<file path="src/rtl/rv32i_fetch_stage.sv">
// RV32I instruction fetch: owns the fetch PC, issues word reads to I_mem and
// buffers responses in a small prefetch FIFO that feeds decode over valid/ready.
module rv32i_fetch_stage #(
    parameter logic [31:0] RESET_PC    = 32'h0000_0000,
    parameter int          IMEM_ADDR_W = 10,
    parameter int          DEPTH       = 2
) (
    input  logic                   clk,
    input  logic                   rst_n,
    output logic                   imem_en,
    output logic [IMEM_ADDR_W-1:0] imem_addr,
    input  logic [31:0]            imem_rdata,
    input  logic                   redirect_valid,
    input  logic [31:0]            redirect_pc,
    output logic                   if_valid,
    input  logic                   if_ready,
    output logic [31:0]            if_instr,
    output logic [31:0]            if_pc,
    output logic                   redirect_misalign
);
    localparam int PTR_W = $clog2(DEPTH);
    localparam int OCC_W = $clog2(DEPTH + 1) + 1;

    logic              rst_n_q;
    logic [31:0]       fetch_pc;
    logic [31:0]       pend_pc;
    logic              pending;
    logic              kill;
    logic [OCC_W-1:0]  occ;
    logic [PTR_W-1:0]  wr_ptr;
    logic [PTR_W-1:0]  rd_ptr;
    logic [31:0]       mem_pc    [DEPTH];
    logic [31:0]       mem_instr [DEPTH];
    logic              misalign_q;

    logic              pop;
    logic              push;
    logic              issue;
    logic [OCC_W:0]    level;

    function automatic logic [PTR_W-1:0] ptr_inc(input logic [PTR_W-1:0] p);
        if (p == PTR_W'(DEPTH - 1)) return '0;
        return p + PTR_W'(1);
    endfunction

    // Slots committed after this cycle: buffered + in flight - leaving now.
    always_comb begin
        pop   = if_valid & if_ready;
        level = (OCC_W + 1)'(occ) + (OCC_W + 1)'(pending) - (OCC_W + 1)'(pop);
        issue = rst_n & rst_n_q & ~redirect_valid & (level < (OCC_W + 1)'(DEPTH));
        push  = pending & ~kill & ~redirect_valid;
    end

    assign imem_en           = issue;
    assign imem_addr         = fetch_pc[IMEM_ADDR_W+1:2];
    assign if_valid          = (occ != '0);
    assign if_instr          = mem_instr[rd_ptr];
    assign if_pc             = mem_pc[rd_ptr];
    assign redirect_misalign = misalign_q;

    always_ff @(posedge clk) begin
        rst_n_q <= rst_n;
        if (!rst_n) begin
            fetch_pc   <= RESET_PC;
            pend_pc    <= '0;
            pending    <= 1'b0;
            kill       <= 1'b0;
            occ        <= '0;
            wr_ptr     <= '0;
            rd_ptr     <= '0;
            misalign_q <= 1'b0;
            for (int i = 0; i < DEPTH; i++) begin
                mem_pc[i]    <= '0;
                mem_instr[i] <= '0;
            end
        end else begin
            misalign_q <= redirect_valid & (|redirect_pc[1:0]);
            if (redirect_valid) begin
                // Any response still in flight belongs to the old path.
                fetch_pc <= {redirect_pc[31:2], 2'b00};
                pending  <= 1'b0;
                kill     <= pending;
                occ      <= '0;
                wr_ptr   <= '0;
                rd_ptr   <= '0;
            end else begin
                kill <= 1'b0;
                if (issue) begin
                    pending  <= 1'b1;
                    pend_pc  <= fetch_pc;
                    fetch_pc <= fetch_pc + 32'd4;
                end else begin
                    pending <= 1'b0;
                end
                if (push) begin
                    mem_pc[wr_ptr]    <= pend_pc;
                    mem_instr[wr_ptr] <= imem_rdata;
                    wr_ptr            <= ptr_inc(wr_ptr);
                end
                if (pop) begin
                    rd_ptr <= ptr_inc(rd_ptr);
                end
                case ({push, pop})
                    2'b10:   occ <= occ + OCC_W'(1);
                    2'b01:   occ <= occ - OCC_W'(1);
                    default: occ <= occ;
                endcase
            end
        end
    end
endmodule
</file>
<file path="config.mk">
export PLATFORM = asap7
export DESIGN_NAME = rv32i_fetch_stage
export DESIGN_NICKNAME = d
export VERILOG_FILES = /design/src/rtl/rv32i_fetch_stage.sv
export SDC_FILE = /design/constraint.sdc
export NUM_CORES = 1
export LEC_CHECK = 0
export ABC_AREA = 1
export ABC_CLOCK_PERIOD_IN_PS = 270
export BUFFER_PORTS_ARGS = -buffer_cell BUFx4_ASAP7_75t_R
export CORE_ASPECT_RATIO = 0.75
export CORE_UTILIZATION = 53
export CORNER = TC
export DETAILED_ROUTE_END_ITERATION = 16
export PLACE_DENSITY = 0.79
export RECOVER_POWER = 25
export SLEW_MARGIN = 10
export SYNTH_ARGS = -nofsm -noshare
export SYNTH_HDL_FRONTEND = slang
export SYNTH_SLANG_ARGS = --single-unit
</file>
<file path="constraint.sdc">
# times in ps, capacitances in fF
create_clock -name clk -period 270 [get_ports clk]
set_clock_uncertainty 20 [all_clocks]
set_input_delay 13.5 -clock clk [delete_from_list [all_inputs] [get_ports clk]]
set_output_delay 13.5 -clock clk [all_outputs]
set_load 2 [all_outputs]
</file>
* Word level (Yosys, flattened, before mapping)
Memory sizes are Yosys's and may differ from the RTL's. A register that Yosys moved wholly into a read port is not among the register bits.
Cells that the tools add are included.
** Operators by class
- Add/subtract/negate cells :: 7
- Order comparisons :: 1
- Eq/ne operators :: 2
- Mux-type cells :: 31
- Bitwise operators :: 10
- Reductions and logical operators :: 9
** Operators by type and width (number)
- $mux W32 :: 4
- $reduce_or A32 Y1 :: 2
- $add A32 B3 Y32 const B :: 1
- $mux W1 :: 26
- $and A1 B1 Y1 :: 7
- $pmux W3 S2 :: 1
- $add A3 B1 Y4 :: 1
- $lt A4 B2 Y1 const B :: 1
- $reduce_and A2 Y1 :: 2
- $reduce_bool A2 Y1 :: 2
- $reduce_or A2 Y1 :: 2
- $sub A4 B1 Y4 :: 1
- $add A3 B1 Y3 const B :: 1
- $not A1 Y1 :: 3
- $reduce_bool A3 Y1 :: 1
- $sub A3 B1 Y3 const B :: 1
- $add A1 B1 Y1 const B :: 2
- $eq A2 B1 Y1 const B :: 1
- $eq A2 B2 Y1 const B :: 1
** Storage, ports and cells
- Flip-flop bits (word level) :: 73
- RAM bits :: 128
- Input port bits :: 68
- Output and inout port bits :: 77
- Logic and storage cells :: 72
- Memories kept :: 2
** Memory list
- mem_instr :: depth 2, width 32, rd ports 1, clocked after Yosys merged registers in 1, wr ports 2, line 33 : logic [31:0] mem_instr [DEPTH];
- mem_pc :: depth 2, width 32, rd ports 1, clocked after Yosys merged registers in 1, wr ports 2, line 32 : logic [31:0] mem_pc [DEPTH];

* Logic depth before layout (Yosys ltp)
Gate-level depths: netlist of run 1.
- Depth after elaboration :: 9
- Gate-level depth with buffers :: 10
- Depth with buffers taken out :: 9

* Worst setup path after synthesis of run 1
No wires, ideal clock.
- Path type :: reg-to-reg
- Start point :: reg fetch_pc[2]
- End point :: reg fetch_pc[15]
- Library setup time :: 21.5 ps
- Arrival :: 254.8 ps
- Data required time :: 228.5 ps
- Path slack :: -26.3 ps
- Cell stages (with the launch flop) :: 8
- Path buffers :: 0
- Cell sequence :: DFFHQNx1 > NOR2x1 > NAND2x1 > NOR2x1 > NAND2x1 > XOR2x2 > OA21x2 > AOI21x1
** On the way
- Longest elaborated chain between the ends :: 3
** Ends and longest elaborated chain
- start: declaration :: line 25 : logic [31:0] fetch_pc;
- start signal: assignment :: line 80 : fetch_pc <= {redirect_pc[31:2], 2'b00};
- start signal: assignment :: line 91 : fetch_pc <= fetch_pc + 32'd4;
- $add A32 B3 Y32 :: line 91
- $mux W32 :: line 88 : if (issue) begin
- $mux W32 :: line 78 : if (redirect_valid) begin
Every way passes these cells. The select of a mux whose other input is x is not followed.
A chain may end at the register's enable or synchronous reset.

==> impl_results.md, run 1 <==
* Outcome: complete, but fails checks
* Failing checks: setup timing
* Drt pass-1 iters at 4
* Number of distinct library cells after synthesis at 29
* Fin. Hold Viols at 0
* Worst setup path category: reg -> out
* Core area at 246.4 sq um
* Post-route cell area at 192.4 sq um
* Congestion Overflow GR at 0
* Clk pin slew, worst setup/hold paths at 19 ps
* Die width at 20.31 um
* Nets at 1609
* Slew @ Worst Pin at 154.8 ps
* CTS tree: done
* Ys Warns at 1
* Area of the die at 319.4 sq um
* Crit-path cells: BUFx6f -> BUFx16f -> NOR2x2 -> AO21x1 -> BUFx4
* Vias in the first global route at 10520
* Cell Rows at 50
* Final Setup Violations at 203
* CP max stage cell: DFFHQNx3
* Clock Latency Late Sink at 88 ps
* Post-DP HPWL at 1853 um
* Vias at 11380
* Die Span Y at 15.73 um
* First-pass GRT wire length at 5051 um
* Startpoint Class: register
* Clk root buf: BUFx4
* Tot GR Track Use at 0.1220
* Syn Area/Cell at 0.1232 sq um
* Leakage at 202.7 nW
* Max-slew headroom at 0.5163
* Critical Path AT at 291 ps
* Ports at 145
* PwrDens at 9810 mW/mm^2
* Diode count at 0
* Area of the multi-input gates at 64.37 sq um
* Placement Cell Area at 152.6 sq um
* RSZ-0062 raised after global routing: yes
* R2R setup slack at -45 ps
* Crit path max fanout at 6
* Detailed-route DRC error count at 0
* Seq. cell area at 56.61 sq um
* Drt wl/cell at 2.087 um
* Max-Cap Viols at 0
* Post-DRT Antenna Nets at 0
* Peak VDD IR at 4.654 mV
* Synthesis-to-layout area growth at 44.38%
* Setup crit end kind: output port
* Clock Sinks at 194
* H-tree depth at 4
* Routed vias/inst at 6.878
* Slowest cell delay on critical path at 80 ps
* Setup TNS at -4614 ps
* CP Data Required Time at 237 ps
* PortBufs at 142
* Fraction of layout cells with a size suffix above 1 at 0.4607
* M3 wire len at 1777 um
* DR iter-0 viols at 225
* M4 WL at 413 um
* Most common cell after layout, fill and taps aside: BUFx2
* Layout fillers at 993
* Most frequent cells in the layout: 260 x BUFx2, 192 x DFFHQNx1, 188 x INVx1
* Maximum clock insertion buffer count at 2
* Post-layout power at 1.887 mW
* Total wire length at 3452 um
* Post-synthesis register bit count at 194
* CTS Buf Count at 17
* Maximum clock rate at 3082 MHz
* R2R depth at 10
* Hold crit path type: in -> reg
* Syn Std Cell Area at 133.2 sq um
* M2 wire length at 1180 um
* RePlAce Congestion at 0.5520
* Slew Viols, Final at 0
* Min Tclk post-route at 324.5 ps
* Final worst path period share at 1.202
* Initial Util at 0.5407
* Min-Delay Path Depth at 7
* Gate Count Post-Synth at 1081
* Seq/Total Area, Yosys at 0.4246
* Largest net degree at the start of global routing at 63
* Final Worst Setup Slack at -54.48 ps
[report_power, final]
group,switching (mW),internal [mW]
Clock,0.390,0.324
Sequential,0.0165,0.872
Combinational,0.126,0.158
[final cells by class]
type	count	area share
tap	100	0.01516
sequential	194	0.2943
timing repair buffer	534	0.2726
tie	2	0.0004548
multi-input combinational	593	0.3346
clock buffer	18	0.01857
inverter	199	0.04631
clock inverter	14	0.01796
[layer usage]
layer,vias up,part of all wire,track usage
M3,809,0.51,0.2584
M1,4476,-,-
M6,0,0,0
M7,-,0,0
M2,5999,0.34,0.2708
M5,0,0.023,0.02680
M4,93,0.12,0.03439
[path summary, 6_finish.rpt]
check / startpoint / end
worst max-delay path: register / if_instr[12]
worst min-delay path: redirect_pc[27] / fetch_pc[27]$_SDFFE_PN0P_
worst max register to register: occ[1]$_SDFFE_PP0P_ / fetch_pc[3]$_SDFFE_PN0P_
worst min register to register: fetch_pc[30]$_SDFFE_PN0P_ / pend_pc[30]$_SDFFE_PN0P_
[flip-flops by register name, summed over array words and instances (netlist names), named ones only]
register           cells
fetch_pc              30
kill                   1
mem_instr             64
mem_pc                60
occ                    3
pend_pc               30
pending                1
rd_ptr                 1
redirect_misalign      1
rst_n_q                1
wr_ptr                 1
[cells in the mapped netlist]
master / instances / area [sq um]
NOR2x1: 120 / 10.50
OA211x2: 1 / 0.1166
BUFx3: 2 / 0.1750
BUFx2: 87 / 6.342
OR2x2: 1 / 0.08748
INVx3: 1 / 0.07290
AOI21x1: 81 / 9.448
XOR2x2: 17 / 2.726
AND2x2: 29 / 2.537
INVx2: 2 / 0.1166
NOR3x1: 1 / 0.1604
NAND2x1: 74 / 6.474
NOR2x2: 3 / 0.4374
AO32x1: 124 / 14.46
AND4x1: 1 / 0.1021
NAND3x1: 7 / 1.123
TIELOx1: 1 / 0.04374
XNOR2x2: 1 / 0.1604
BUFx6f: 3 / 0.4374
AO21x1: 95 / 8.311
BUFx4f: 2 / 0.2333
NAND2x2: 1 / 0.1458
DFFHQNx1: 194 / 56.57
OR3x1: 3 / 0.2624
AND3x1: 3 / 0.2624
INVx1: 196 / 8.573
OA21x2: 20 / 2.041
OAI22x1: 1 / 0.1458
OAI21x1: 10 / 1.166
[worst max-delay path: cells and delay by family, from the launching register on]
kind            cells  cell delay (ps)
flops               1               80
buf+inv             3               86
simple gates        1               13
compound gates      1               20
[metrics by stage]
stage | hold slack, ps | worst slack, ps | instances | utilization
3_5_place_dp | 30.00 | -4.526 | 1318 | 0.6192
5_1_grt | 0.2603 | -64.10 | 1654 | 0.7807
2_1_floorplan | -17.11 | -12.23 | 1082 | -
4_1_cts | 0.4654 | -55.03 | 1625 | 0.7447
6_report | 3.428 | -54.48 | 1654 | 0.7807
3_3_place_gp | 29.93 | -5.281 | 1318 | 0.6192
[cells by family after synthesis]
kind of cell	Yosys count	synth area share
other	1	0.0003283
AO/OA/AOI/OAI	332	0.2679
buffers and inverters	293	0.1197
flip-flops	194	0.4246
XOR/XNOR	18	0.02167
AND/OR/NAND/NOR	243	0.1658
[timing repair]
item	4_1_cts	5_1_grt
hold buffers	258	0
gates cloned	7	17
setup buffers	11	18
setup endpoints to repair	123	162
gates resized for setup	85	136
pin swaps	6	23
endpoints found under the hold margin	104	0
No activity file was read; power rests on OpenSTA's default activity.
==> inputs of run 2 (changes only) <==
CORE_ASPECT_RATIO = default   (was 0.75)
MAX_ROUTING_LAYER = M5   (was default)
==> impl_results.md, run 2 (synthesis results as in run 1) <==
* Clock Sinks at 194
* CTS Buf Count at 17
* Die Span Y at 17.86 um
* Drt pass-1 iters at 4
* Maximum clock rate at 3086 MHz
* Most flops, register: mem_instr
* Hold crit path type: in -> reg
* H-tree depth at 4
* Setup TNS at -5732 ps
* Post-DRT Antenna Nets at 0
* Slew @ Worst Pin at 174.1 ps
* Clk pin slew, worst setup/hold paths at 20 ps
* Fraction of layout cells with a size suffix above 1 at 0.4510
* RSZ-0062 raised after global routing: yes
* Final worst path period share at 1.200
* CP Data Required Time at 237 ps
* Crit path max fanout at 3
* Cell Rows at 58
* Most common cell after layout, fill and taps aside: BUFx2
* Maximum clock insertion buffer count at 2
* Max-slew headroom at 0.4559
* Min Tclk post-route at 324.1 ps
* Clk root buf: BUFx4
* Failing checks: setup timing
* Outcome: complete, but fails checks
* Leakage at 196.4 nW
* RePlAce Congestion at 0.5522
* Routed vias/inst at 6.764
* Die width at 17.86 um
* Final Worst Setup Slack at -54.09 ps
* Crit-path cells: NAND2x1 -> OA21x2 -> AO21x2 -> NAND2x2 -> INVx3 -> BUFx6f -> BUFx6f
* Fin. Hold Viols at 0
* Max reg flops at 64
* CP delay by family, top: flip-flops
* Vias at 11280
* Drt wl/cell at 2.005 um
* Tot GR Track Use at 0.1502
* Slowest cell delay on critical path at 64 ps
* CTS tree: done
* Initial Util at 0.5377
* CP max stage cell: DFFHQNx1
* Dpl ws at -8.447 ps
* Final Setup Violations at 228
* Placement Cell Area at 152.6 sq um
* Core area at 247.8 sq um
* Area of the die at 318.8 sq um
* Startpoint Class: register
* Crit path buffers/inverters at 3
* Most frequent cells in the layout: 254 x BUFx2, 192 x DFFHQNx1, 190 x INVx1
* Post-route cell area at 189.7 sq um
* Diode count at 0
* Peak VDD IR at 4.782 mV
* Slew Viols, Final at 0
* Ports at 145
* Setup crit end kind: output port
* Congestion Overflow GR at 0
* Layout Utilization at 0.7657
* PortBufs at 142
* Min Hold Slack at 0.07795 ps
* Synthesis-to-layout area growth at 42.39%
* First-pass GRT wire length at 4905 um
* Worst setup path category: reg -> out
* Max-Cap Viols at 0
* Vias in the first global route at 10440
* Total wire length at 3345 um
* DR iter-0 viols at 275
* Biggest regs: mem_instr (64), mem_pc (60)
* Post-DP HPWL at 1773 um
* Nets at 1607
* Largest net degree at the start of global routing at 64
* Worst path most repeated cell: BUFx6f
* PwrDens at 9822 mW/mm^2
* Clock Latency Late Sink at 88 ps
* Detailed-route DRC error count at 0
* Critical Path AT at 291 ps
[run 2: what timing repair did]
| action | CTS | global route |
|---|---|---|
| hold endpoints to repair | 110 | 3 |
| gates resized for setup | 54 | 124 |
| setup endpoints to repair | 121 | 244 |
| gates cloned | 6 | 22 |
| setup buffers | 11 | 21 |
| hold buffers | 249 | 3 |
| pin swaps | 8 | 21 |
[run 2: tightest hold or removal path, delay by kind of cell]
kind            cells  cell delay, ps
buf+inv             3              56
simple gates        3              29
compound gates      2              24
[run 2: per-stage QoR]
step,power [mW],cells
3_3_place_gp,1.103,1326
3_5_place_dp,1.104,1326
6_report,1.863,1668
4_1_cts,1.827,1624
2_1_floorplan,1.042,1082
5_1_grt,1.899,1668
[run 2: report_power, final]
part	internal [mW]	total [mW]	switching (mW)	leakage, nW
combinational	0.167	0.294	0.127	146
clock	0.356	0.678	0.323	7.57
sequential	0.874	0.891	0.0168	43.0
[run 2: final timing paths]
kind	slack, ps	cells after the start	endpoint	from
min reg2reg	42	1	pend_pc[30]$_SDFFE_PN0P_	fetch_pc[30]$_SDFFE_PN0P_
min	0.08	8	occ[2]$_SDFFE_PP0P_	if_ready
max reg2reg	-31	9	fetch_pc[31]$_SDFFE_PN0P_	occ[0]$_SDFFE_PP0P_
max	-54	7	imem_en	occ[0]$_SDFFE_PP0P_
[run 2: area by class of cell]
class / instances / area, sq um
inverter: 199 / 8.879
multi-input combinational: 595 / 64.12
tap: 116 / 3.383
fill: 1005 / 58.06
timing repair buffer: 530 / 51.34
sequential: 194 / 56.61
clock inverter: 8 / 0.7873
clock buffer: 24 / 4.505
tie: 2 / 0.08748
[run 2: layer usage]
layer / GRT usage / vias up / routed length, um
M6: - / 0 / 0
M7: - / - / 0
M4: 0.02520 / 75 / 317
M5: 0.02127 / 0 / 64
M1: - / 4474 / -
M3: 0.2506 / 746 / 1782
M2: 0.2606 / 5987 / 1181
==> inputs of run 3 (changes only) <==
BUFFER_PORTS_ARGS = -buffer_cell BUFx2_ASAP7_75t_R   (was -buffer_cell BUFx4_ASAP7_75t_R)
==> impl_results.md, run 3 (synthesis results as in run 1) <==
* Outcome: complete, but fails checks
* Failing checks: setup timing
* Peak VDD IR at 4.582 mV
* Placed cells at 1326
* Biggest regs: mem_instr (64), mem_pc (60)
* Total wire length at 3460 um
* Core area at 247.8 sq um
* Most flops, register: mem_instr
* RSZ-0062 raised after global routing: yes
* Leakage at 194.4 nW
* Hold crit path type: in -> reg
* Min Hold Slack at 1.812 ps
* RePlAce Congestion at 0.5988
* R2R depth at 9
* Most common cell after layout, fill and taps aside: BUFx2
* Detailed-route DRC error count at 0
* PwrDens at 10060 mW/mm^2
* Congestion Overflow GR at 0
* Min Tclk post-route at 328.5 ps
* Post-layout power at 1.907 mW
* Slew Viols, Final at 0
* Dpl ws at -7.505 ps
* CTS Buf Count at 17
* Post-DP HPWL at 1796 um
* Fin. Hold Viols at 0
* Fin cells at 1695
* Clock Latency Late Sink at 87 ps
* Cell Rows at 58
* Slew @ Worst Pin at 123.1 ps
* Final worst path period share at 1.217
* Most frequent cells in the layout: 375 x BUFx2, 192 x INVx1, 192 x DFFHQNx1
* Drt wl/cell at 2.041 um
* CP max stage cell: DFFHQNx1
* H-tree depth at 4
* Crit-path cells: NAND2x1 -> OA21x2 -> AO21x2 -> NAND2x2 -> INVx3 -> BUFx6f -> BUFx6f
* Final Setup Violations at 251
* Area of the die at 318.8 sq um
* Max reg flops at 64
* Clk pin slew, worst setup/hold paths at 20 ps
* Post-DRT Antenna Nets at 0
* First-pass GRT wire length at 5252 um
* Clock Sinks at 194
* Diode count at 0
* Initial Util at 0.5377
* Max-slew headroom at 0.6152
* Routed vias/inst at 6.822
* Min-Delay Path Depth at 6
* Slowest cell delay on critical path at 70 ps
* Worst setup path category: reg -> out
* CTS tree: done
* Vias in the first global route at 10820
* Crit path max fanout at 5
* Tot GR Track Use at 0.1632
* Placement Cell Area at 148.4 sq um
* Maximum clock insertion buffer count at 2
* Ports at 145
* Post-route cell area at 189.6 sq um
* PortBufs at 142
* Startpoint Class: register
* Worst path most repeated cell: BUFx6f
* CP Data Required Time at 237 ps
* Nets at 1634
* Setup crit end kind: output port
* Die width at 17.86 um
* Clk root buf: BUFx4
* Final Worst Setup Slack at -58.49 ps
* DR iter-0 viols at 219
* Largest net degree at the start of global routing at 61
* Drt pass-1 iters at 4
* Fraction of layout cells with a size suffix above 1 at 0.4674
* Maximum clock rate at 3044 MHz
* Max-Cap Viols at 0
* Die Span Y at 17.86 um
* Critical Path AT at 295 ps
* Synthesis-to-layout area growth at 42.31%
* Vias at 11560
==> run 3: final timing paths <==
path | end | startpoint | slack [ps]
setup / recovery | imem_en | occ[1]$_SDFFE_PP0P_ | -58
hold / removal | mem_instr[0][16]$_SDFFCE_PN0P_ | imem_rdata[16] | 2
setup reg to reg | fetch_pc[10]$_SDFFE_PN0P_ | occ[1]$_SDFFE_PP0P_ | -48
hold reg to reg | pend_pc[24]$_SDFFE_PN0P_ | fetch_pc[24]$_SDFFE_PN0P_ | 42
==> run 3: routing by layer <==
metal,GRT usage,part of all wire,wire length (um),vias to the layer above
M2,0.2818,0.34,1191,6144
M1,-,-,-,4526
M5,0.02781,0.024,84,0
M3,0.2708,0.53,1835,799
M4,0.02642,0.10,349,95
M6,-,0,0,0
M7,-,0,0,-
==> run 3: what timing repair did <==
action                                  4_1_cts  5_1_grt
hold endpoints to repair                    108       15
pin swaps                                     8       16
gates cloned                                 18        7
setup buffers                                10       14
gates resized for setup                     152       72
hold buffers                                278       15
endpoints found under the setup margin      103      216
==> run 3: final cells by class <==
cell class,count,area [sq um]
multi-input combinational,593,64.60
fill,997,58.17
sequential,194,56.61
timing repair buffer,559,49.54
inverter,199,8.835
clock buffer,23,4.986
tap,116,3.383
clock inverter,9,1.545
tie,2,0.08748
==> run 3: critical path: cells and delay by family (launching register included) <==
family                 cells  cell delay, ps
AND/OR/NAND/NOR            2              43
buffers and inverters      3              41
AO/OA/AOI/OAI              2              52
flip-flops                 1              70
==> run 3: per-stage QoR <==
stage	utilization	TNS [ps]
6_report	0.7652	-6366
5_1_grt	0.7652	-7953
4_1_cts	0.7403	-3940
3_5_place_dp	0.5990	-141.6
3_3_place_gp	0.5990	-28.14
2_1_floorplan	-	-98.72
==> run 3: report_power, final <==
part           internal, mW  leakage, nW  total (mW)  switching [mW]
clock                 0.407         8.66       0.741           0.334
sequential            0.874         43.0       0.891          0.0173
combinational         0.149          143       0.275           0.126
